This run uses the ASAP7 PDK with modified .lib files. The gates' delay, capacitance and power values were changed, so the results differ from those of the original ASAP7. The other PDK files (.lef, .gds, wire RC) are unchanged.

<file path="src/rtl/ed_rx_defs.sv">
`default_nettype none
// ============================================================================
// Package  : ed_rx_defs
// Brief    : Shared state encodings, default timing constants and CRC-8 helper
//            for the PIE downlink receiver.
// Revision : 1.0 - initial release
// ============================================================================
package ed_rx_defs;

    localparam int c_filt_len_def   = 3;
    localparam int c_cnt_w_def      = 12;
    localparam int c_pw_max_def     = 60;
    localparam int c_delim_min_def  = 200;
    localparam int c_bit_thresh_def = 300;
    localparam int c_idle_to_def    = 2000;

    localparam logic [1:0] c_st_idle  = 2'd0;
    localparam logic [1:0] c_st_delim = 2'd1;
    localparam logic [1:0] c_st_high  = 2'd2;
    localparam logic [1:0] c_st_low   = 2'd3;

    localparam logic [7:0] c_crc_poly = 8'h07;

    // MSB-first CRC-8 update over one byte
    function automatic logic [7:0] crc8_byte(input logic [7:0] crc, input logic [7:0] data);
        logic [7:0] c;
        c = crc ^ data;
        for (int i = 0; i < 8; i++) begin
            c = c[7] ? ({c[6:0], 1'b0} ^ c_crc_poly) : {c[6:0], 1'b0};
        end
        return c;
    endfunction

endpackage
`default_nettype wire

</file>
<file path="src/rtl/ed_rx_filter.sv">
`default_nettype none
// ============================================================================
// Module   : ed_rx_filter
// Brief    : 2-FF synchroniser, FILT_LEN glitch filter and edge detect for the
//            envelope-detector input.
// Revision : 1.0 - initial release
// ============================================================================
module ed_rx_filter #(
    parameter int FILT_LEN = 3
) (
    input  logic clk,
    input  logic rst,
    input  logic i_ed,
    output logic o_ed_f,
    output logic o_rise,
    output logic o_fall
);
    localparam int              c_fw   = (FILT_LEN > 1) ? $clog2(FILT_LEN) : 1;
    localparam logic [c_fw-1:0] c_last = c_fw'(FILT_LEN - 1);

    logic [1:0]      r_sync;
    logic [c_fw-1:0] r_fcnt;
    logic            r_ed_f;
    logic            r_rise;
    logic            r_fall;

    // A level change is accepted on its FILT_LEN-th consecutive sample
    always_ff @(posedge clk) begin
        if (rst) begin
            r_sync <= '0;
            r_fcnt <= '0;
            r_ed_f <= 1'b0;
            r_rise <= 1'b0;
            r_fall <= 1'b0;
        end else begin
            r_sync <= {r_sync[0], i_ed};
            r_rise <= 1'b0;
            r_fall <= 1'b0;
            if (r_sync[1] == r_ed_f) begin
                r_fcnt <= '0;
            end else if (r_fcnt == c_last) begin
                r_fcnt <= '0;
                r_ed_f <= r_sync[1];
                r_rise <= r_sync[1];
                r_fall <= ~r_sync[1];
            end else begin
                r_fcnt <= r_fcnt + 1'b1;
            end
        end
    end

    assign o_ed_f = r_ed_f;
    assign o_rise = r_rise;
    assign o_fall = r_fall;

endmodule
`default_nettype wire

</file>
<file path="src/rtl/ed_pie_downlink_rx.sv">
`default_nettype none
// ============================================================================
// Module   : ed_pie_downlink_rx
// Brief    : PIE downlink frame decoder (delimiter, bits, bytes, idle end).
//            Define ED_RX_CRC8_EN to enable the CRC-8 frame check.
// Revision : 1.0 - initial release
// ============================================================================
module ed_pie_downlink_rx
    import ed_rx_defs::*;
#(
    parameter int FILT_LEN   = c_filt_len_def,
    parameter int CNT_W      = c_cnt_w_def,
    parameter int PW_MAX     = c_pw_max_def,
    parameter int DELIM_MIN  = c_delim_min_def,
    parameter int BIT_THRESH = c_bit_thresh_def,
    parameter int IDLE_TO    = c_idle_to_def
) (
    input  logic       CLKA,
    input  logic       RSTBTN,
    input  logic       EN,
    input  logic       ED_IN,
    output logic [7:0] RX_DATA,
    output logic       RX_VALID,
    input  logic       RX_READY,
    output logic       RX_SOF,
    output logic       RX_EOF,
    output logic       RX_ERR,
    output logic       CRC_OK
);
    localparam logic [CNT_W-1:0] c_pw_max     = CNT_W'(PW_MAX);
    localparam logic [CNT_W-1:0] c_delim_min  = CNT_W'(DELIM_MIN);
    localparam logic [CNT_W-1:0] c_bit_thresh = CNT_W'(BIT_THRESH);
    localparam logic [CNT_W-1:0] c_idle_to    = CNT_W'(IDLE_TO);

    logic             w_ed_f, w_rise, w_fall;
    logic [CNT_W-1:0] r_cnt;
    logic [1:0]       r_state, w_state_nxt;
    logic [6:0]       r_shift;
    logic [7:0]       r_rx_data, w_byte;
    logic [2:0]       r_bitidx;
    logic             r_have_byte, r_valid, r_sof, r_eof, r_err;
    logic             w_bit, w_shift, w_frame_clr, w_byte_done, w_sof, w_eof, w_err;

    ed_rx_filter #(.FILT_LEN(FILT_LEN)) u_filter (
        .clk    (CLKA),
        .rst    (RSTBTN),
        .i_ed   (ED_IN),
        .o_ed_f (w_ed_f),
        .o_rise (w_rise),
        .o_fall (w_fall)
    );

    always_ff @(posedge CLKA) begin
        if (RSTBTN || w_rise || w_fall) r_cnt <= '0;
        else if (r_cnt != '1)           r_cnt <= r_cnt + 1'b1;
    end

    always_ff @(posedge CLKA) begin
        if (RSTBTN) r_state <= c_st_idle;
        else        r_state <= w_state_nxt;
    end

    always_comb begin
        w_state_nxt = r_state;
        w_shift     = 1'b0;
        w_frame_clr = 1'b0;
        w_byte_done = 1'b0;
        w_sof       = 1'b0;
        w_eof       = 1'b0;
        w_err       = 1'b0;
        w_bit       = (r_cnt >= c_bit_thresh);
        w_byte      = {r_shift, w_bit};
        if (!EN) begin
            w_state_nxt = c_st_idle;
        end else begin
            case (r_state)
                c_st_idle: if (w_fall) w_state_nxt = c_st_delim;
                c_st_delim: begin
                    if (w_rise) begin
                        if (r_cnt >= c_delim_min) begin
                            w_state_nxt = c_st_high;
                            w_sof       = 1'b1;
                            w_frame_clr = 1'b1;
                        end else begin
                            w_state_nxt = c_st_idle;
                        end
                    end
                end
                c_st_high: begin
                    if (w_fall) begin
                        w_shift     = 1'b1;
                        w_state_nxt = c_st_low;
                        // A completed byte with the previous one unread aborts the frame
                        if (r_bitidx == 3'd7) begin
                            if (r_valid && !RX_READY) begin
                                w_err       = 1'b1;
                                w_state_nxt = c_st_idle;
                            end else begin
                                w_byte_done = 1'b1;
                            end
                        end
                    end else if (w_ed_f && r_cnt >= c_idle_to) begin
                        w_state_nxt = c_st_idle;
                        if (r_bitidx == 3'd0 && r_have_byte) w_eof = 1'b1;
                        else                                  w_err = 1'b1;
                    end
                end
                default: begin
                    if (w_rise) begin
                        if (r_cnt <= c_pw_max) begin
                            w_state_nxt = c_st_high;
                        end else if (r_cnt >= c_delim_min) begin
                            w_state_nxt = c_st_high;
                            w_sof       = 1'b1;
                            w_frame_clr = 1'b1;
                        end else begin
                            w_state_nxt = c_st_idle;
                            w_err       = 1'b1;
                        end
                    end
                end
            endcase
        end
    end

    always_ff @(posedge CLKA) begin
        if (RSTBTN) begin
            r_shift     <= '0;
            r_bitidx    <= '0;
            r_have_byte <= 1'b0;
            r_rx_data   <= 8'h00;
            r_valid     <= 1'b0;
            r_sof       <= 1'b0;
            r_eof       <= 1'b0;
            r_err       <= 1'b0;
        end else begin
            r_sof <= w_sof;
            r_eof <= w_eof;
            r_err <= w_err;
            if (w_frame_clr) begin
                r_shift     <= '0;
                r_bitidx    <= '0;
                r_have_byte <= 1'b0;
            end else if (w_shift) begin
                r_shift  <= w_byte[6:0];
                r_bitidx <= r_bitidx + 1'b1;
                if (r_bitidx == 3'd7) r_have_byte <= 1'b1;
            end
            if (w_byte_done) begin
                r_rx_data <= w_byte;
                r_valid   <= 1'b1;
            end else if (r_valid && RX_READY) begin
                r_valid <= 1'b0;
            end
        end
    end

`ifdef ED_RX_CRC8_EN
    logic [7:0] r_crc;
    logic       r_crc_ok;

    always_ff @(posedge CLKA) begin
        if (RSTBTN) begin
            r_crc    <= 8'h00;
            r_crc_ok <= 1'b0;
        end else begin
            r_crc_ok <= w_eof && (r_crc == 8'h00);
            if (w_frame_clr)      r_crc <= 8'h00;
            else if (w_byte_done) r_crc <= crc8_byte(r_crc, w_byte);
        end
    end

    assign CRC_OK = r_crc_ok;
`else
    assign CRC_OK = r_eof;
`endif

    assign RX_DATA  = r_rx_data;
    assign RX_VALID = r_valid;
    assign RX_SOF   = r_sof;
    assign RX_EOF   = r_eof;
    assign RX_ERR   = r_err;

endmodule
`default_nettype wire

</file>
<file path="config.mk">
export PLATFORM = asap7
export DESIGN_NAME = ed_pie_downlink_rx
export DESIGN_NICKNAME = d
export VERILOG_FILES = /design/src/rtl/ed_rx_defs.sv /design/src/rtl/ed_rx_filter.sv /design/src/rtl/ed_pie_downlink_rx.sv
export SDC_FILE = /design/constraint.sdc
export NUM_CORES = 1
export LEC_CHECK = 0
export BC_NLDM_LIB_FILES = /design/modified/asap7sc7p5t_AO_RVT_FF_nldm_211120.lib /design/modified/asap7sc7p5t_INVBUF_RVT_FF_nldm_220122.lib /design/modified/asap7sc7p5t_OA_RVT_FF_nldm_211120.lib /design/modified/asap7sc7p5t_SIMPLE_RVT_FF_nldm_211120.lib /design/modified/asap7sc7p5t_SEQ_RVT_FF_nldm_220123.lib
export BUFFER_PORTS_ARGS = -buffer_cell BUFx4_ASAP7_75t_R
export CORE_MARGIN = 1.5
export CORE_UTILIZATION = 55
export CORNER = BC
export CTS_BUF_LIST = BUFx8_ASAP7_75t_R
export DETAILED_ROUTE_END_ITERATION = 16
export PLACE_DENSITY = 0.72
export SYNTH_ARGS = -nofsm -noshare
export SYNTH_HDL_FRONTEND = slang
export SYNTH_SLANG_ARGS = --single-unit
export TNS_END_PERCENT = 30
</file>
<file path="constraint.sdc">
# times in ps, capacitances in fF
create_clock -name CLKA -period 390 [get_ports CLKA]
set_input_delay 39 -clock CLKA [delete_from_list [all_inputs] [get_ports CLKA]]
set_output_delay 39 -clock CLKA [all_outputs]
set_load 5 [all_outputs]
</file>
<file path="asap7_excerpts/config.mk">
# From asap7/config.mk (excerpt)
# The design's config.mk overrides what is set with ?=.
export DONT_USE_CELLS          = *x1p*_ASAP7* *xp*_ASAP7*
export DONT_USE_CELLS          += SDF* ICG*
export IO_PLACER_H             ?= M4
export IO_PLACER_V             ?= M5
export PLACE_DENSITY ?= 0.60
export MIN_ROUTING_LAYER       ?= M2
export MIN_CLK_ROUTING_LAYER   ?= M4
export MAX_ROUTING_LAYER       ?= M7
</file>
<file path="asap7_excerpts/tech.lef">
# From asap7/lef/asap7_tech_1x_201209.lef (excerpt)
LAYER M2
  TYPE ROUTING ;
  DIRECTION HORIZONTAL ;
  WIDTH 0.018 ;
  PITCH 0.045 0.036 ;
END M2
LAYER M3
  TYPE ROUTING ;
  DIRECTION VERTICAL ;
  PITCH 0.036 ;
  WIDTH 0.018 ;
END M3
LAYER M4
  TYPE ROUTING ;
  DIRECTION HORIZONTAL ;
  PITCH 0.048 ;
  WIDTH 0.024 ;
END M4
LAYER M5
  TYPE ROUTING ;
  DIRECTION VERTICAL ;
  PITCH 0.048 ;
  WIDTH 0.024 ;
END M5
LAYER M6
  TYPE ROUTING ;
  DIRECTION HORIZONTAL ;
  PITCH 0.064 ;
  WIDTH 0.032 ;
END M6
LAYER M7
  TYPE ROUTING ;
  DIRECTION VERTICAL ;
  PITCH 0.064 ;
  WIDTH 0.032 ;
  TYPE ROUTING ;
  DIRECTION VERTICAL ;
END M7
# From asap7/lef/asap7sc7p5t_28_R_1x_220121a.lef (excerpt)
SITE asap7sc7p5t
  CLASS CORE ;
  SIZE 0.054 BY 0.270 ;
END asap7sc7p5t
</file>
<file path="asap7_excerpts/setRC.tcl">
# From asap7/setRC.tcl (excerpt)
# kohm/um and fF/um, for estimates until the routed wires are extracted.
set_layer_rc -layer M2 -resistance 4.62311E-02 -capacitance 1.84542E-01
set_layer_rc -layer M3 -resistance 3.63251E-02 -capacitance 1.53955E-01
set_layer_rc -layer M4 -resistance 2.03083E-02 -capacitance 1.89434E-01
set_layer_rc -layer M5 -resistance 1.93005E-02 -capacitance 1.71593E-01
set_layer_rc -layer M6 -resistance 1.18619E-02 -capacitance 1.76146E-01
set_layer_rc -layer M7 -resistance 1.25311E-02 -capacitance 1.47030E-01
set_wire_rc -signal -resistance 3.23151E-02 -capacitance 1.73323E-01
set_wire_rc -clock -resistance 5.13971E-02 -capacitance 1.44549E-01
</file>
<file path="asap7_excerpts/modified/cells.lib">
/* modified .lib: these are not the original PDK's values */
/* Excerpt of the modified library that the flow read. It holds, for a selection of cell families,
   the type with the most total area after synthesis (run 1). Some cells of the worst setup path
   after synthesis (run 1) are included. Some of that path's arcs have their delay table, with only
   the index points near the path's slews and loads. Of an arc's conditions, only those that set its
   delay on the path are kept. Further tables are examples, with their first few index points only.
   Units and nominal conditions, the same in each file, are given once. Other cells, attributes and
   tables are omitted. */
/* /design/modified/asap7sc7p5t_AO_RVT_FF_nldm_211120.lib (modified) */
library (asap7sc7p5t_AO_RVT_FF_nldm_211120) {
  delay_model : table_lookup;
  capacitive_load_unit (1,ff);
  leakage_power_unit : "1pW";
  time_unit : "1ps";
  voltage_unit : "1V";
  input_threshold_pct_fall : 50;
  input_threshold_pct_rise : 50;
  nom_voltage : 0.77;
  output_threshold_pct_fall : 50;
  output_threshold_pct_rise : 50;
  slew_lower_threshold_pct_fall : 10;
  slew_lower_threshold_pct_rise : 10;
  slew_upper_threshold_pct_fall : 90;
  slew_upper_threshold_pct_rise : 90;
  lu_table_template (delay_template_7x7_x1) {
    variable_1 : input_net_transition;
    variable_2 : total_output_net_capacitance;
  }
  cell (AOI21x1_ASAP7_75t_R) {
    area : 0.11664;
    leakage_power () {
      value : 53.3231;
    }
    pin (Y) {
      direction : output;
      function : "(!A1 * !B) + (!A2 * !B)";
      timing () {
        related_pin : "A1";
        timing_sense : negative_unate;
        timing_type : combinational;
        cell_rise (delay_template_7x7_x1) {
          index_1 ("5, 10, 20");
          index_2 ("0.36, 0.72, 1.44");
          values ( \
            "6.50527, 7.63476, 9.78684", \
            "7.5301, 8.78575, 10.9751", \
            "8.93223, 10.3781, 12.9593" \
          );
        }
      }
    }
    pin (A1) {
      direction : input;
      capacitance : 1.50015;
    }
    pin (A2) {
      direction : input;
      capacitance : 1.31862;
    }
    pin (B) {
      direction : input;
      capacitance : 1.50236;
    }
  }
}
/* /design/modified/asap7sc7p5t_INVBUF_RVT_FF_nldm_220122.lib (modified) */
library (asap7sc7p5t_INVBUF_RVT_FF_nldm_211120) {
  lu_table_template (delay_template_7x7_x1) {
    variable_1 : input_net_transition;
    variable_2 : total_output_net_capacitance;
  }
  power_lut_template (power_template_7x7_x1) {
    variable_1 : input_transition_time;
    variable_2 : total_output_net_capacitance;
  }
  cell (BUFx2_ASAP7_75t_R) {
    area : 0.0729;
    leakage_power () {
      value : 87.8484;
    }
    pin (Y) {
      direction : output;
      function : "A";
      timing () {
        related_pin : "A";
        timing_sense : positive_unate;
        timing_type : combinational;
        cell_rise (delay_template_7x7_x1) {
          index_1 ("5, 10");
          index_2 ("1.44, 2.88, 5.76");
          values ( \
            "11.1647, 13.1768, 16.7448", \
            "12.5062, 14.5133, 18.0834" \
          );
        }
      }
    }
    pin (A) {
      direction : input;
      capacitance : 0.709762;
    }
  }
  cell (INVx1_ASAP7_75t_R) {
    area : 0.04374;
    leakage_power () {
      value : 33.2685;
    }
    pin (Y) {
      direction : output;
      function : "!A";
      timing () {
        related_pin : "A";
        timing_sense : negative_unate;
        timing_type : combinational;
        cell_rise (delay_template_7x7_x1) {
          index_1 ("5, 10");
          index_2 ("0.72, 1.44, 2.88");
          values ( \
            "8.2369, 11.3689, 17.5018", \
            "10.5809, 14.0359, 20.1411" \
          );
        }
      }
      internal_power () {
        related_pin : "A";
        rise_power (power_template_7x7_x1) {
          index_1 ("5, 10, 20");
          index_2 ("0.72, 1.44");
          values ( \
            "0.12333, 0.127019", \
            "0.118746, 0.120966", \
            "0.120347, 0.121214" \
          );
        }
      }
    }
    pin (A) {
      direction : input;
      capacitance : 0.622182;
    }
  }
}
/* /design/modified/asap7sc7p5t_OA_RVT_FF_nldm_211120.lib (modified) */
library (asap7sc7p5t_OA_RVT_FF_nldm_211120) {
  lu_table_template (delay_template_7x7_x1) {
    variable_1 : input_net_transition;
    variable_2 : total_output_net_capacitance;
  }
  power_lut_template (power_template_7x7_x1) {
    variable_1 : input_transition_time;
    variable_2 : total_output_net_capacitance;
  }
  cell (OA211x2_ASAP7_75t_R) {
    area : 0.11664;
    leakage_power () {
      value : 78.0077;
    }
    pin (Y) {
      direction : output;
      function : "(A1 * B * C) + (A2 * B * C)";
      timing () {
        related_pin : "A1";
        timing_sense : positive_unate;
        timing_type : combinational;
        cell_fall (delay_template_7x7_x1) {
          index_1 ("20, 40, 80");
          index_2 ("1.44, 2.88");
          values ( \
            "31.6663, 35.1144", \
            "36.7419, 40.2568", \
            "44.5564, 48.2221" \
          );
        }
      }
      timing () {
        related_pin : "C";
        timing_sense : positive_unate;
        timing_type : combinational;
        when : "(A1 * A2 * B)";
        cell_fall (delay_template_7x7_x1) {
          index_1 ("5, 10");
          index_2 ("1.44, 2.88");
          values ( \
            "33.6582, 37.2596", \
            "35.5515, 39.1695" \
          );
        }
      }
      internal_power () {
        related_pin : "C";
        when : "(!A1 * A2 * B)";
        rise_power (power_template_7x7_x1) {
          index_1 ("5, 10");
          index_2 ("1.44, 2.88, 5.76");
          values ( \
            "0.171728, 0.176218, 0.183127", \
            "0.170136, 0.174473, 0.181443" \
          );
        }
      }
    }
    pin (A1) {
      direction : input;
      capacitance : 0.476226;
    }
    pin (A2) {
      direction : input;
      capacitance : 0.501969;
    }
    pin (B) {
      direction : input;
      capacitance : 0.384575;
    }
    pin (C) {
      direction : input;
      capacitance : 0.39359;
    }
  }
}
/* /design/modified/asap7sc7p5t_SIMPLE_RVT_FF_nldm_211120.lib (modified) */
library (asap7sc7p5t_SIMPLE_RVT_FF_nldm_250407) {
  lu_table_template (delay_template_7x7) {
    variable_1 : input_net_transition;
    variable_2 : total_output_net_capacitance;
  }
  cell (AND3x1_ASAP7_75t_R) {
    area : 0.08748;
    cell_leakage_power : 53.5203;
    leakage_power () {
      value : 53.5203;
    }
    pin (Y) {
      direction : output;
      function : "(A * B * C)";
      timing () {
        related_pin : "A";
        timing_sense : positive_unate;
        timing_type : combinational;
        cell_rise (delay_template_7x7) {
          index_1 ("5, 10");
          index_2 ("0.72, 1.44, 2.88");
          values ( \
            "20.8447, 24.2325, 30.0174", \
            "22.5065, 25.8755, 31.6514" \
          );
        }
      }
    }
    pin (A) {
      direction : input;
      capacitance : 0.862385;
    }
    pin (B) {
      direction : input;
      capacitance : 0.80843;
    }
    pin (C) {
      direction : input;
      capacitance : 0.85195;
    }
  }
  cell (NAND2x1_ASAP7_75t_R) {
    area : 0.08748;
    cell_leakage_power : 70.8321;
    leakage_power () {
      value : 70.8321;
    }
    pin (Y) {
      direction : output;
      function : "(!A) + (!B)";
      timing () {
        related_pin : "A";
        timing_sense : negative_unate;
        timing_type : combinational;
        cell_rise (delay_template_7x7) {
          index_1 ("5, 10, 20");
          index_2 ("0.72, 1.44");
          values ( \
            "9.84877, 12.3916", \
            "11.9304, 14.4884", \
            "15.6138, 18.6574" \
          );
        }
      }
    }
    pin (A) {
      direction : input;
      capacitance : 1.08977;
    }
    pin (B) {
      direction : input;
      capacitance : 1.09136;
    }
  }
  cell (NOR2x1_ASAP7_75t_R) {
    area : 0.08748;
    cell_leakage_power : 27.5237;
    leakage_power () {
      value : 27.5237;
    }
    pin (Y) {
      direction : output;
      function : "(!A * !B)";
    }
    pin (A) {
      direction : input;
      capacitance : 1.11123;
    }
    pin (B) {
      direction : input;
      capacitance : 1.12627;
    }
  }
  cell (NOR3x1_ASAP7_75t_R) {
    area : 0.16038;
    pin (Y) {
      direction : output;
      function : "(!A * !B * !C)";
      timing () {
        related_pin : "C";
        timing_sense : negative_unate;
        timing_type : combinational;
        cell_rise (delay_template_7x7) {
          index_1 ("10, 20, 40");
          index_2 ("0.72, 1.44");
          values ( \
            "9.35665, 11.2061", \
            "10.7929, 12.8351", \
            "12.6133, 14.936" \
          );
        }
      }
    }
    pin (A) {
      direction : input;
      capacitance : 1.46393;
    }
    pin (B) {
      direction : input;
      capacitance : 1.42442;
    }
    pin (C) {
      direction : input;
      capacitance : 1.38434;
    }
  }
  cell (OR3x1_ASAP7_75t_R) {
    area : 0.08748;
    cell_leakage_power : 85.9119;
    leakage_power () {
      value : 85.9119;
    }
    pin (Y) {
      direction : output;
      function : "(A) + (B) + (C)";
    }
    pin (A) {
      direction : input;
      capacitance : 0.869414;
    }
    pin (B) {
      direction : input;
      capacitance : 0.815539;
    }
    pin (C) {
      direction : input;
      capacitance : 0.859536;
    }
  }
  cell (OR5x1_ASAP7_75t_R) {
    area : 0.11664;
    pin (Y) {
      direction : output;
      function : "(A) + (B) + (C) + (D) + (E)";
      timing () {
        related_pin : "E";
        timing_sense : positive_unate;
        timing_type : combinational;
        cell_fall (delay_template_7x7) {
          index_1 ("5, 10, 20, 40");
          index_2 ("0.72, 1.44, 2.88");
          values ( \
            "29.3027, 32.2556, 37.0466", \
            "30.0798, 33.0253, 37.8264", \
            "31.4324, 34.3802, 39.1747", \
            "33.6437, 36.6053, 41.4046" \
          );
        }
      }
    }
    pin (A) {
      direction : input;
      capacitance : 0.754562;
    }
    pin (B) {
      direction : input;
      capacitance : 0.694896;
    }
    pin (C) {
      direction : input;
      capacitance : 0.69223;
    }
    pin (D) {
      direction : input;
      capacitance : 0.69277;
    }
    pin (E) {
      direction : input;
      capacitance : 0.746993;
    }
  }
  cell (XOR2x2_ASAP7_75t_R) {
    area : 0.16038;
    cell_leakage_power : 165.606;
    leakage_power () {
      value : 165.606;
    }
    pin (Y) {
      direction : output;
      function : "(A * !B) + (!A * B)";
      timing () {
        related_pin : "A";
        timing_sense : non_unate;
        timing_type : combinational;
        cell_rise (delay_template_7x7) {
          index_1 ("5, 10, 20");
          index_2 ("1.44, 2.88, 5.76");
          values ( \
            "24.6444, 27.4026, 32.0978", \
            "26.2099, 28.9724, 33.6667", \
            "28.9324, 31.6973, 36.3945" \
          );
        }
      }
    }
    pin (A) {
      direction : input;
      capacitance : 1.06553;
    }
    pin (B) {
      direction : input;
      capacitance : 1.15746;
    }
  }
}
/* /design/modified/asap7sc7p5t_SEQ_RVT_FF_nldm_220123.lib (modified) */
library (asap7sc7p5t_SEQ_RVT_FF_nldm_220123) {
  lu_table_template (delay_template_7x7) {
    variable_1 : input_net_transition;
    variable_2 : total_output_net_capacitance;
  }
  power_lut_template (passive_power_template_7x1) {
    variable_1 : input_transition_time;
  }
  cell (DFFHQNx1_ASAP7_75t_R) {
    area : 0.2916;
    leakage_power () {
      value : 146.177;
    }
    pin (QN) {
      direction : output;
      function : "IQN";
      timing () {
        related_pin : "CLK";
        timing_sense : non_unate;
        timing_type : rising_edge;
        cell_fall (delay_template_7x7) {
          index_1 ("5, 10");
          index_2 ("2.88, 5.76, 11.52");
          values ( \
            "41.9812, 50.9298, 65.8551", \
            "43.526, 52.4735, 67.3841" \
          );
        }
      }
    }
    pin (CLK) {
      direction : input;
      capacitance : 0.50113;
      internal_power () {
        when : "(!D * !QN)";
        fall_power (passive_power_template_7x1) {
          index_1 ("5, 10, 20");
          values ( \
            "0.510957, 0.506832, 0.503161" \
          );
        }
      }
    }
    pin (D) {
      direction : input;
      capacitance : 0.596496;
    }
    ff (IQN,IQNN) {
      clocked_on : "CLK";
      next_state : "!D";
    }
  }
}
</file>
# results with the modified .lib
* Word level (Yosys, flattened, before mapping)
Index checks and enable logic that the tools add are counted.
Word-level totals: input bits 5, logic and storage cells 94, flip-flop bits (word level) 44
Operators by class: reduce and logical (&&, ||, !) cells 21, bitwise logic cells 6, equal/unequal tests 9, order comparisons 4, mux-type cells 36, add/subtract/negate cells 3
Operator list (count):
- 1-bit two-way mux | 24
- 2-bit two-way mux | 9
- 12-bit by 1-bit adder with 12-bit output, second input constant | 1
- 12-bit by 11-bit >= comparator with 1-bit output, second input constant | 1
- 12-bit by 8-bit >= comparator with 1-bit output, second input constant | 1
- 12-bit by 9-bit >= comparator with 1-bit output, second input constant | 1
- 12-bit by 6-bit <= comparator with 1-bit output, second input constant | 1
- 12-bit != test, second input constant | 1
- 2-bit OR reduction | 4
- 1-bit NOT | 6
- 2-bit case mux with 3 select lines | 1
- 3-bit OR reduction | 2
- 5-bit OR reduction | 1
- 2-bit equality test, second input constant | 2
- 1-bit logical AND | 4
- 2-bit by 1-bit != test with 1-bit output, second input constant | 2
- 1-bit case mux with 2 select lines | 2
- 2-bit AND reduction | 2
- 4-bit AND reduction | 1
- 3-bit by 1-bit adder with 3-bit output, second input constant | 1
- 3-bit equality test, second input constant | 1
- 3-bit logical NOT | 1
- 3-bit by 2-bit != test with 1-bit output, second input constant | 1
- 3-bit nonzero test | 1
- 7 further kinds | 8

* Logic depth before layout (Yosys ltp)
Gate-level depths: netlist (run 1).
depth after elaboration 8, depth in mapped cells 7, mapped depth without buffers 5

* Hierarchy
Synthesis (run 1) repeated with hierarchy kept, for this count alone.
Second synthesis, totals: cell total of the unflattened synthesis 240, area, all modules 31.580 µm²
By module, submodules not included:
- ed_pie_downlink_rx | area an instance 28.023 µm², instances 1, cells an instance 215, seq. area each 10.789 µm²
- ed_rx_filter | area an instance 3.558 µm², instances 1, cells an instance 25, seq. area each 2.041 µm²

* Worst setup path after synthesis (run 1)
No wires, ideal clock.
kind reg2reg, start point register r_cnt[4], end point register r_err (netlist: RX_ERR), slack 182.8 ps, arrival 192.6 ps, cell stages (with the launch flop) 6, required time 375.4 ps, cells stage by stage DFFHQNx1 -> OR4x1 -> OA211x2 -> OR5x1 -> OA211x2 -> NOR3x1
Between the ends: word-level cells in the longest chain between the ends 5
Ends and longest elaborated chain:
- start: declaration | line ed_pie_downlink_rx.sv:36 | logic [CNT_W-1:0] r_cnt;
- start signal: assignment | line ed_pie_downlink_rx.sv:55 | else if (r_cnt != '1) r_cnt <= r_cnt + 1'b1;
- 12-bit by 8-bit >= comparator with 1-bit output / 12-bit by 11-bit >= comparator with 1-bit output (equally long branches) | line ed_pie_downlink_rx.sv:112, ed_pie_downlink_rx.sv:102
- 1-bit two-way mux / 1-bit logical AND (equally long branches) | line ed_pie_downlink_rx.sv:112, ed_pie_downlink_rx.sv:102
- 1-bit two-way mux (on tied branches) | line ed_pie_downlink_rx.sv:110, ed_pie_downlink_rx.sv:102
- 1-bit two-way mux (on tied branches) | line ed_pie_downlink_rx.sv:109, ed_pie_downlink_rx.sv:90
- 1-bit case mux with 2 select lines (*) | line ed_pie_downlink_rx.sv:76 | case (r_state)
- end signal: assignment | line ed_pie_downlink_rx.sv:139 | r_err <= w_err;
- end: declaration | line ed_pie_downlink_rx.sv:41 | logic r_have_byte, r_valid, r_sof, r_eof, r_err;
Mark *: on every way between the ends. The rest lies on a longest branch, timed or not. A chain may end at the register's enable or synchronous reset.

* Final worst setup path (run 1)
start point register r_state[0], end point register r_bitidx[2]
Between the ends: word-level cells in the longest chain between the ends 5
Ends and longest elaborated chain:
- start: declaration | line ed_pie_downlink_rx.sv:37 | logic [1:0] r_state, w_state_nxt;
- start signal: assignment | line ed_pie_downlink_rx.sv:59 | if (RSTBTN) r_state <= c_st_idle;
- start signal: assignment | line ed_pie_downlink_rx.sv:60 | else r_state <= w_state_nxt;
- 2-bit equality test / 2-bit logical NOT (equally long branches) | line ed_pie_downlink_rx.sv:76
- 2-bit OR reduction (no line)
- 1-bit case mux with 2 select lines | line ed_pie_downlink_rx.sv:76
- 1-bit two-way mux | line ed_pie_downlink_rx.sv:73 | if (!EN) begin
- 2-bit OR reduction (no line)
- end signal: assignment | line ed_pie_downlink_rx.sv:146 | r_bitidx <= r_bitidx + 1'b1;
- end: declaration | line ed_pie_downlink_rx.sv:40 | logic [2:0] r_bitidx;
Parallel ways exist; a longest one is shown, timed or not.

* Use of the excerpt's cells after synthesis (run 1)
Instances and area:
- DFFHQNx1 | count 44, area of all instances 12.830 µm²
- OA211x2 | count 19, area of all instances 2.216 µm²
- INVx1 | count 30, area of all instances 1.312 µm²
- NAND2x1 | count 15, area of all instances 1.312 µm²
- AND3x1 | count 13, area of all instances 1.137 µm²
- OR3x1 | count 13, area of all instances 1.137 µm²
- NOR2x1 | count 8, area of all instances 0.700 µm²
- OR5x1 | count 5, area of all instances 0.583 µm²
- BUFx2 | count 7, area of all instances 0.510 µm²
- NOR3x1 | count 3, area of all instances 0.481 µm²
- XOR2x2 | count 3, area of all instances 0.481 µm²
- AOI21x1 | count 3, area of all instances 0.350 µm²
- other types (18) | count 56, area of all instances 6.051 µm²
- total | count 219, area of all instances 29.102 µm²

* Worst setup path after synthesis (run 1), arc by arc
No wires, ideal clock.
Start of the path: kind reg2reg, clock arrival at the launching flip-flop 0.0 ps
Arcs:
- DFFHQNx1 | pins CLK to QN, edge in and out rise to fall, slew at the input 0.0 ps, fanout 7, output load 5.72 fF, cell delay 49.3 ps
- OR4x1 | pins C to Y, edge in and out fall to fall, slew at the input 38.4 ps, fanout 4, output load 3.52 fF, cell delay 37.1 ps
- OA211x2 | pins A1 to Y, edge in and out fall to fall, slew at the input 22.5 ps, fanout 2, output load 1.44 fF, cell delay 32.3 ps
- OR5x1 | pins E to Y, edge in and out fall to fall, slew at the input 14.1 ps, fanout 1, output load 0.39 fF, cell delay 29.3 ps
- OA211x2 | pins C to Y, edge in and out fall to fall, slew at the input 9.2 ps, fanout 1, output load 1.38 fF, cell delay 35.1 ps
- NOR3x1 | pins C to Y, edge in and out fall to rise, slew at the input 13.8 ps, fanout 1, output load 0.60 fF, cell delay 9.6 ps
At the end point: arrival 192.6 ps, required time 375.4 ps, slack 182.8 ps

# results with the modified .lib
==> results of run 1 <==
[final cells by class]
cell class	instances	area, um^2
fill	271	18.1
multi-input combinational	134	14.0
sequential	44	12.8
timing repair buffer	17	1.74
tap	52	1.52
inverter	31	1.37
clock buffer	6	1.05
clock inverter	2	0.146
[power by group through the flow]
| stage | Combinational, uW | Sequential, uW | Clock, uW |
|---|---|---|---|
| 2_1_floorplan | 7.05 | 125 | 0 |
| 3_3_place_gp | 8.88 | 125 | 0 |
| 3_5_place_dp | 9.07 | 125 | 0 |
| 4_1_cts | 9.09 | 122 | 125 |
| 5_1_grt | 9.58 | 122 | 130 |
| 6_report | 9.08 | 122 | 124 |
[placed cells by master (no fill, tap or decap), drive strengths merged, types with 2 or more instances in the layout]
cell	Yosys	layout
AND2	11	11
OR4	5	5
OA21	8	8
OR3	13	13
AND4	5	5
OA211	19	19
INV	31	33
AND5	2	2
NOR3	3	3
OR5	5	5
OR2	5	5
OAI21	8	8
XOR2	3	3
NAND2	15	15
AOI21	3	3
DFFHQN	44	44
BUF	10	23
AND3	16	16
NOR2	9	9
[cell usage after synthesis]
master    instances
AND3x2            1
AND3x1           13
BUFx6f            2
OR4x1             5
BUFx2             7
AND4x2            1
INVx2             1
OR5x1             5
AND2x2           11
NAND2x1          15
XOR2x2            3
NAND3x1           1
AOI21x1           3
NOR3x1            3
OAI22x1           1
OA211x2          19
AO221x1           1
AND4x1            4
OR2x2             5
OR3x1            13
AND5x1            2
NOR2x1            8
OA21x2            8
INVx1            30
AO21x1            1
BUFx3             1
DFFHQNx1         44
OAI21x1           8
AND3x4            2
NOR2x2            1
[per-layer routing]
metal	global-route usage [%]	share of wire, %	wire length (um)	vias up
M6	0	0	0	0
M7	0	0	0	-
M5	1.38	1.3	6	0
M1	-	-	-	780
M2	13.1	44	210	1034
M3	10.1	46	220	89
M4	2.38	8.4	40	11
[worst min-delay path by stage]
stage | cells after the start | end | slack (ps) | from
3_5_place_dp | 1 | u_filter.r_sync[1] | 33 | u_filter.r_sync[0]
4_1_cts | 2 | u_filter.r_sync[1] | 18 | RSTBTN
6_report | 2 | u_filter.r_sync[1] | 19 | RSTBTN
3_3_place_gp | 1 | u_filter.r_sync[1] | 34 | u_filter.r_sync[0]
2_1_floorplan | 1 | u_filter.r_sync[1] | 32 | u_filter.r_sync[0]
5_1_grt | 2 | u_filter.r_sync[1] | 18 | RSTBTN
[cell families after synthesis]
logic type	count (synthesis)	share of synthesized area [%]
xor gates and xnor gates	3	1.65
and+or+nand+nor	90	30.4
DFF	44	44.1
buffers and inverters	41	7.77
AOI/OAI and AO/OA	41	16.1
[metrics by stage]
stage,setup slack [ps],std cells,total power [uW],hold WS [ps],utilization (%)
floorplan,183,219,132,32.2,-
detailed placement,141,278,134,33.2,61.9
global placement,147,278,134,33.6,61.9
finish,143,286,255,18.9,64.3
CTS,145,286,256,18.3,64.3
global route,136,286,261,18.3,64.3
[worst max-delay path, cell delays in order (launching register included)]
cell and delay [ps]:
DFFHQNx1 64, INVx2 30, OR4x1 64, OR3x1 33, NAND2x1 16, AND3x4 28
[sequential cells by signal, indices dropped and copies added, names as in the netlist]
| name | cells |
|---|---|
| CRC_OK | 1 |
| RX_DATA | 8 |
| RX_ERR | 1 |
| RX_SOF | 1 |
| RX_VALID | 1 |
| r_bitidx | 3 |
| r_cnt | 12 |
| r_have_byte | 1 |
| r_shift | 7 |
| r_state | 2 |
| u_filter.o_ed_f | 1 |
| u_filter.o_fall | 1 |
| u_filter.o_rise | 1 |
| u_filter.r_fcnt | 2 |
| u_filter.r_sync | 2 |
==> summary by stage, run 1 <==
Finish
In the final layout, the share of cells above drive strength 1 is 32.9%. The number of antenna cells inserted is 0. In the final design database the tool counted 238 nets. The final cell area excluding filler cells is 32.7 um^2. The area growth from synthesis to layout is 12.2%.

Clock network
Gates resized during post-CTS repair numbered 0. The count of buffers added by post-CTS timing repair for setup is 0. The H-tree level count is 2. The number of clock sinks is 44. The maximum count of clock buffers along a single path is 2. The cell at the root of the clock tree is BUFx8. The number of hold buffers added after CTS is 0. The clock reaches the later pin of the worst-skew pair after 32 ps.

TritonCTS created 5 clock buffers. TritonCTS built the clock tree. After clock tree synthesis, the clock-pin slew on the worst setup and hold paths is 11 ps.

Power and ir drop
The net switching fraction of the power is 25.7%. Per report_power, the clock group accounts for 48.7% of the total. Combinational cells account for 3.6% of the total power. In this run the power spent charging and discharging nets is 65.6 uW. The leakage power total is 0.0191 uW. The sequential cell fraction of total power is 47.7%. Dividing total power by cell area gives a power density of 7810 nW/um^2. IR analysis of the VDD net gives a maximum drop of 0.00165 V.

Cell internal power was estimated by the tool at 189 uW.

Floorplan
From left edge to right edge, the die measures 10.3 um. The area inside the core boundary is 50.8 um^2. The die is 10.3 um tall. The number of placed I/O pins is 18. The die covers 106 um^2. The floorplan has 26 rows. The starting utilization of the core area is 57.3%.

Critical path
The worst setup path is launched from a register. The endpoint class of the critical path is a register. The type of the setup path with the least slack is reg -> reg. The startpoint identified for the worst register-to-register timing path is r_state[0]. The worst reg-to-reg path cell count is 5. The data arrival time of the critical path is 271 ps. The data required time of the worst path is 414 ps. The timing endpoint of the critical path is r_bitidx[2]. The critical register-to-register path endpoint is r_bitidx[2]. The critical path starts at r_state[0].

Of all nets on the critical path, the largest fanout is 17. The setup slack of the worst register-to-register path is 143 ps.

Routing
The via-per-instance ratio is 6.69. The first detailed-routing pass took 3 iterations. Wires add up to 478 um. The DRC violation total after the first TritonRoute iteration is 42.

The post-route antenna net violation count is 0. The number of vias after detailed routing is 1914. The detailed-route DRC error count is 0. After detailed routing, the average wire length per cell comes to 1.67 um.

Timing
Summed over all failing endpoints, the final setup total negative slack is 0 ps. Dividing the final minimum period by the clock period gives 63.3%. The number of pins exceeding their max-slew limit in the final report was 0. The final number of hold-violating endpoints is 0.

After layout, the minimum clock period comes to 247 ps. The peak clock frequency supported by timing is 4050 MHz. Setup violations remaining at the end of the flow were counted as 0.

The tightest slew margin relative to the limit is 64.6%. Setup repair after global routing left no endpoint under its margin. At the pin with the least slew margin, the transition time is 113 ps. The clock arrives with 1.62 ps of skew.

Placed design
Once detailed placement completed, the half-perimeter wirelength came to 354 um. The global placer's final weighted congestion is 0.511. The post-detailed-placement cell area is 31.5 um^2. Input and output buffers added on the ports amount to 17.

Logic synthesis
Summed over its instances, the top area cell type makes up 44.1% of the synthesized netlist area. The Yosys warning count is 1. The biggest area consumer among synthesized cells is DFFHQNx1.

The flip-flop and latch count after synthesis is 44. The fraction of the yosys area taken by sequential cells is 44.1%. The number of instances in the synthesized netlist is 219. The mapped netlist covers 29.1 um^2.

After synthesis, the cell types taking the most area are DFFHQNx1 (44%), OA211x2 (7.6%), INVx1 (4.5%). Each instance of the synthesized netlist takes up on average 0.133 um^2. In this run, distinct cell masters in the synthesized netlist total 30. The synthesized netlist net count is 224.

Global routing
For this run the aggregate overflow at the end of global routing stands at 0. Global routing consumed, over all layers together, 5.54% of the routing resources. Entering global routing, the biggest net connects 18 pins.

The number of global-route vias before repair is 1706. The wire length of the first global-routing pass is 777 um.

Worst hold path
The tightest min-delay check is of the in -> reg type.

Job
The tool flagged a number of max-cap violations equal to 0.

Outcome
The run finished with clean final reports.
Power figures use the tool's default switching activity.
==> run 2, diff against run 1 <==
- PLACE_DENSITY: 0.72 -> 0.75
- clock period: 390 -> 210 ps (I/O delays scaled with it)
# results with the modified .lib
==> summary by stage, run 2 (synthesized netlist as in run 1, its figures left out) <==
Power and ir drop
The share of total power in combinational logic was 4.3% (+0.7 points). The switching power came to 121 uW (+84%). The leakage power total was 0.0226 uW (+18%). The worst-case vdd ir drop is 0.00483 V (+190%). The net switching fraction of the power came to 26.5% (+0.83 points).

The internal power consumption is 334 uW (+77%). The share of power burned in the clock network is 46.2% (-2.5 points). The power density relative to cell area is 13100 nW/um^2 (+68%). The sequential cell fraction of total power is 49.5% (+1.8 points).

Clock network
The clock tree from TritonCTS is built. The clock transition at the registers of the reported paths was 12 ps (about the same). The count of buffers added by post-CTS timing repair for setup was 0 (unchanged).

The cell at the root of the clock tree is BUFx8. The quantity of gates resized following cts came to 0 (unchanged). The maximum count of clock buffers along a single path was 2 (unchanged). The number of buffers inserted during clock tree synthesis is 5 (unchanged). The H-tree level count was 2 (unchanged).

The number of clock sinks came to 44 (unchanged). The number of hold buffers added after CTS is 0 (unchanged). The clock latency reported for the late side of the worst-skew pair is 33 ps (about the same).

Finish
Leaving out fill and tap cells, the most frequent cells in the layout are DFFHQNx1 (44), INVx1 (30), BUFx3 (23), OA211x2 (19), BUFx4 (17). Compared with the post-synthesis result, the final layout area differs by 19.1%. The ratio of cells with drive above 1 in the final layout is 38.9% (+6.0 points). The top register by number of flip-flops is r_cnt. The library cell used most frequently in the layout, excluding fill and tap cells, is DFFHQNx1. The final cell area excluding filler cells is 34.7 um^2 (+6.1%). The number of antenna cells inserted came to 0 (unchanged).

The flip-flop count of the largest register, all copies and words added is 12 (unchanged). The net count of the finished layout is 262 (+10%).

Global routing
The M3 usage came to 9.74% (-0.37 points). The number of global-route vias before repair came to 1793 (+5.1%). The wire length of the first global-routing pass is 793 um (+2.1%).

The overflow left after global routing was 0 (unchanged). The M2 capacity usage during global routing is 13.4% (+0.32 points). The fraction of M4 tracks used by global routing is 2.38% (unchanged). The total global routing track utilization is 5.53% (-0.0073 points). The pin count of the biggest net entering global routing is 17 (-1). The most heavily used metal layer in global routing is M2.

Routing
The detailed-route wire length is 464 um (-2.9%). The detailed-routed wire length on M3 came to 208 um (-5.5%). The DRC violation total after the first TritonRoute iteration came to 68 (+62%).

The detail-routed net length per standard cell is 1.50 um (-10%). The via-per-instance ratio is 6.46 (-3.4%). The number of search-and-repair iterations in the first detailed-routing pass is 3 (unchanged).

The number of vias after detailed routing is 1997 (+4.3%). The post-route antenna net violation count is 0 (unchanged). The detailed-route DRC error count is 0 (unchanged).

The M2 wire length is 209 um (-0.48%). The total M4 wirelength after detailed routing was 37 um (-7.5%).

Floorplan
The area inside the core boundary is 50.8 um^2 (unchanged). The number of placement rows is 26 (unchanged). The starting utilization of the core area is 57.3% (unchanged).

The number of placed I/O pins is 18 (unchanged). The die width was 10.3 um (unchanged). The die height is 10.3 um (unchanged). The die area is 106 um^2 (unchanged).

Timing
The worst-case hold slack is 1.24 ps (-17.7 ps). The worst-case clock skew is 2.27 ps (+0.650 ps). The smallest setup slack after layout is 17.5 ps (-126 ps).

The worst-margin pin slew came to 91.5 ps (-21.6 ps). The shortest clock period the worst path allows after layout is 192 ps (-54.4 ps). The final number of hold-violating endpoints was 0 (unchanged). The peak clock frequency supported by timing was 5190 MHz (+28%). The number of pins exceeding their max-slew limit in the final report was 0 (unchanged). The count of final setup violators is 0 (unchanged).

The tightest slew margin relative to the limit is 71.4% (+6.7 points). The fraction of the cycle the final worst path needs is 91.7% (+28 points). The total negative setup slack was 0 ps (unchanged). Setup repair after global routing left no endpoint under its margin.

Placed design
The post-detailed-placement cell area is 33.6 um^2 (+6.9%). The global placer's final weighted congestion is 0.504 (-1.3%). The half-perimeter wire length after placement is 347 um (-1.9%). The number of buffer cells added on primary ports is 17 (unchanged). The post-place setup slack came to 17.2 ps (-124 ps).

Outcome
The run finished with clean final reports.

Critical path
The setup path with the least slack is of type reg -> reg. The maximum fanout along the worst path is 4 (-13). The type of element launching the critical path is a register. The setup slack of the worst register-to-register path was 18 ps (-126 ps). The data required time of the worst path was 233 ps (-182 ps). The data arrival time of the critical path is 215 ps (-56 ps). STA classifies the critical path endpoint as a register.

Job
The count of max-cap constraint violations came to 0 (unchanged).

Worst hold path
The type of the most critical hold path is in -> reg.
## run 2: cell count changes in the layout (fill, tap and decap cells not counted)
| cell | change |
|---|---|
| BUFx3 | +23 |
| BUFx6f | +1 |
| BUFx8 | -1 |
| INVx3 | -1 |
| INVx4 | +1 |
## run 2: power groups by stage
stage / Sequential (uW) / Clock [uW] / Combinational (uW)
after CTS: 226 / 212 / 19.7
after global placement: 232 / 0 / 19.6
final: 225 / 210 / 19.7
after detailed placement: 232 / 0 / 19.5
after global routing: 226 / 221 / 20.5
after floorplan: 232 / 0 / 13.1
## run 2: worst paths after layout
path,from,end,depth (start not counted)
max reg2reg,r_cnt[4],RX_ERR,5
max,r_cnt[4],RX_ERR,5
min reg2reg,u_filter.r_sync[0],u_filter.r_sync[1],1
min,RSTBTN,u_filter.r_sync[1],2
## run 2: worst max-delay path, stage by stage, from the launching register on
cell	delay (ps)
DFFHQNx1	46
OR4x1	30
OA211x2	30
OR5x1	30
OA211x2	36
NOR3x1	10
## run 2: cell type report
cell class / count / area [um^2]
fillers: 262 / 16.1
multi-input cells: 134 / 14.0
flip-flops and latches: 44 / 12.8
repair buffers: 41 / 3.89
well taps: 52 / 1.52
inverters: 31 / 1.37
clock buffers: 5 / 0.875
clock inverters: 2 / 0.160
## run 2: routing by layer
metal	vias up	share of wire (%)
M7	-	0
M6	0	0
M5	0	1.9
M4	11	8.0
M3	81	45
M2	1078	45
M1	827	-
## run 2: metrics by stage
| stage | utilization, % | cells | total power, uW |
|---|---|---|---|
| final | 68.2 | 309 | 455 |
| after global placement | 66.2 | 302 | 252 |
| after detailed placement | 66.2 | 302 | 252 |
| after floorplan | - | 219 | 246 |
| after global routing | 68.2 | 309 | 467 |
| after CTS | 68.2 | 309 | 457 |
==> run 3, diff against run 2 <==
- SYNTH_HIERARCHICAL: unset -> 1
- SYNTH_MINIMUM_KEEP_SIZE: unset -> 0
# results with the modified .lib
==> summary by stage, run 3 <==
Outcome
The flow ran to the end, and the final reports show no timing, DRC or antenna violations.

Finish
The area growth from synthesis to layout is 17.7%. The ratio of cells with drive above 1 in the final layout came to 39.9% (+0.94 points). The net count of the finished layout was 280 (+6.9%).

The post-route non-filler standard cell count is 330 (+6.8%). The count of fill cells added during filler insertion came to 312 (+19%). The flip-flop count of the largest register, all copies and words added is 12 (unchanged). The library cells used most frequently in the layout, excluding fill and tap cells, are DFFHQNx1 (44), INVx1 (36), OA211x2 (23), BUFx3 (23), BUFx4 (17). The number of antenna cells inserted is 0 (unchanged). The final design utilization is 67.5% (-0.77 points). The area of the multi-input gates is 15.7 um^2 (+12%). The sequential cell area came to 12.8 um^2 (unchanged). The register with the most flip-flops in the final layout is r_cnt.

The library cell used most frequently in the layout, excluding fill and tap cells, is DFFHQNx1.

Critical path
The type of the setup path with the least slack is reg -> reg. The data required time of the worst path came to 229 ps (-4 ps). The master of the slowest instance on the critical path is DFFHQNx1.

The worst reg-to-reg path cell count is 5 (unchanged). The setup slack of the worst register-to-register path is 12 ps (-5 ps). The endpoint identified for the worst register-to-register timing path is r_shift[4]. The maximum fanout along the worst path is 6 (+2).

The endpoint class of the critical path is a register. Walking the worst path, the cells encountered are AO211x2 > AND4x2 > BUFx3 > OAI21x1 > AOI211x1. The worst register-to-register path begins at r_cnt[4]. The largest incremental delay on the critical path is 52 ps (+6 ps). The category of cells accounting for the largest share of critical-path delay is compound AO/OA/AOI/OAI gates. The type of element launching the critical path is a register. The number of buffer and inverter instances along the worst setup path is 1 (+1).

The data arrival time of the critical path is 217 ps (+2 ps).

Clock network
The root buffer cell chosen for the clock tree is BUFx8. The clock transition at the registers of the reported paths is 11 ps (about the same). The clock tree from TritonCTS is built. The quantity of gates resized following cts is 0 (unchanged).

The clock latency reported for the late side of the worst-skew pair is 32 ps (about the same). The H-tree level count is 2 (unchanged). The number of buffers inserted during clock tree synthesis is 5 (unchanged). The count of buffers added by post-CTS timing repair for setup is 0 (unchanged). The number of hold buffers added after CTS is 0 (unchanged). The number of clock sinks is 44 (unchanged). The maximum count of clock buffers along a single path came to 2 (unchanged).

Power and ir drop
The power density relative to cell area is 13000 nW/um^2 (-1.1%). The leakage power total is 0.0241 uW (+6.7%). The worst-case vdd ir drop is 0.00346 V (-28%). The power after layout is 483 uW (+6.1%).

Timing
The total negative setup slack came to 0 ps (unchanged). The peak clock frequency supported by timing came to 5060 MHz (-2.6%). The count of final setup violators is 0 (unchanged). The number of pins exceeding their max-slew limit in the final report is 0 (unchanged). The final number of hold-violating endpoints was 0 (unchanged). The fraction of the cycle the final worst path needs is 94.1% (+2.4 points). The smallest setup slack after layout is 12.4 ps (-5.14 ps). The shortest clock period the worst path allows after layout was 198 ps (+5.14 ps). The tightest slew margin relative to the limit is 78.1% (+6.7 points). Setup repair after global routing left no endpoint under its margin. The worst-margin pin slew is 70.1 ps (-21.4 ps).

The worst-case clock skew is 1.48 ps (-0.788 ps).

Logic synthesis
The average cell area after synthesis is 0.132 um^2 (-0.98%). DFFHQNx1 is the most common cell in the netlist. The biggest area consumer among synthesized cells is DFFHQNx1. The number of instances in the synthesized netlist is 240 (+9.6%). The area share of the largest cell type after synthesis is 40.6% (-3.5 points).

The number of different library cells in the post-synthesis netlist was 38 (+27%). The flip-flop and latch count after synthesis came to 44 (unchanged). The most used flip-flop cell after synthesis is DFFHQNx1. After synthesis, the cell types taking the most area are DFFHQNx1 (41%), OA211x2 (8.5%), INVx1 (5.0%).

The Yosys warning count is 33 (+32). The synthesized area is 31.6 um^2 (+8.5%). The share of flip-flops with an asynchronous set or reset is 0% (unchanged). The synthesized netlist net count came to 245 (+9.4%). The fraction of the yosys area taken by sequential cells is 40.6% (-3.5 points). Sorting the synthesized cells by how often they occur yields DFFHQNx1 (44), INVx1 (36), OA211x2 (23).

Routing
The number of search-and-repair iterations in the first detailed-routing pass was 2 (-1). The number of vias after detailed routing was 2190 (+9.7%). The detailed-route DRC error count came to 0 (unchanged). The detailed-route wire length is 511 um (+10%). The DRC violation total after the first TritonRoute iteration is 25 (-63%). The via-per-instance ratio is 6.64 (+2.7%). The post-route antenna net violation count came to 0 (unchanged).

The detail-routed net length per standard cell is 1.55 um (+3.1%).

Worst hold path
The count of cells along the worst hold path came to 2 (unchanged). In this run the worst hold path is classified as in -> reg. The worst hold path begins at RSTBTN.

The worst hold path terminates at u_filter/r_sync[1].

Floorplan
The starting utilization of the core area is 57.3% (about the same). The die width was 10.6 um (+2.9%). The die area came to 112 um^2 (+6.0%). The number of placed I/O pins came to 18 (unchanged). The number of placement rows is 27 (+3.8%). The die height was 10.6 um (+2.9%). The area inside the core boundary is 55.1 um^2 (+8.5%).

Placed design
The global placer's final weighted congestion is 0.520 (+3.1%). The number of buffer cells added on primary ports is 17 (unchanged). The half-perimeter wire length after placement is 388 um (+12%).

The post-place setup slack is 16.9 ps (-0.271 ps). The count of placed standard cells including taps is 322 (+6.6%).

Global routing
The total global routing track utilization came to 5.84% (+0.31 points). The pin count of the biggest net entering global routing came to 15 (-2). The wire length of the first global-routing pass is 860 um (+8.4%). The number of global-route vias before repair is 2038 (+14%). The overflow left after global routing came to 0 (unchanged).

Job
The count of max-cap constraint violations is 0 (unchanged).
-- run 3: changes by cell type in the layout (fill, tap and decap cells not counted), moves of 3 or more --
cell,previous run,this run
AND4x2,1,4
OR3x1,13,7
NAND2x1,15,9
INVx1,30,36
OR4x1,5,9
OR5x1,5,2
AND3x1,13,9
NOR2x1,8,5
AND2x2,11,7
OA21x2,8,5
OA211x2,19,23
AO21x1,1,13
AOI211x1,0,7
-- run 3: cells by family after synthesis --
kind of cell              Yosys count  synth area share, %
AOI/OAI and AO/OA                  65                 24.3
xor gates and xnor gates            2                 1.02
buffers and inverters              54                 9.60
DFF                                44                 40.6
and+or+nand+nor                    75                 24.4
-- run 3: cell type report --
cell class                      instances  area share (%)
Multi-Input combinational cell        142            42.3
Clock inverter                          2           0.471
Clock buffer                            6            2.82
Sequential cell                        44            34.5
Inverter                               41            5.22
Timing Repair Buffer                   41            10.5
Tap cell                               54            4.24
-- run 3: worst max-delay path by stage --
stage	startpoint	endpoint	slack (ps)	cells after the start
3_5_place_dp	r_cnt[4]	r_shift[4]	17	5
3_3_place_gp	r_cnt[4]	r_shift[5]	19	5
4_1_cts	r_cnt[4]	r_shift[4]	12	5
2_1_floorplan	r_state[1]	r_bitidx[2]	7	4
5_1_grt	r_cnt[4]	r_bitidx[1]	6	5
6_report	r_cnt[4]	r_shift[4]	12	5
-- run 3: report_power, final --
group / internal, uW / switching (uW)
combinational: 9.21 / 13.2
sequential: 223 / 1.96
clock: 123 / 113
-- run 3: metal layers --
metal,global-route usage [%],wire [um]
M2,12.8,215
M3,11.8,252
M4,1.81,31
M5,1.88,12
M6,0,0
M7,0,0
-- run 3: metrics by stage --
stage,instance area (um^2),hold WS (ps)
floorplan,31.6,15.8
global placement,36.0,32.7
detailed placement,36.0,32.8
CTS,37.2,1.44
global route,37.2,0.477
finish,37.2,1.83
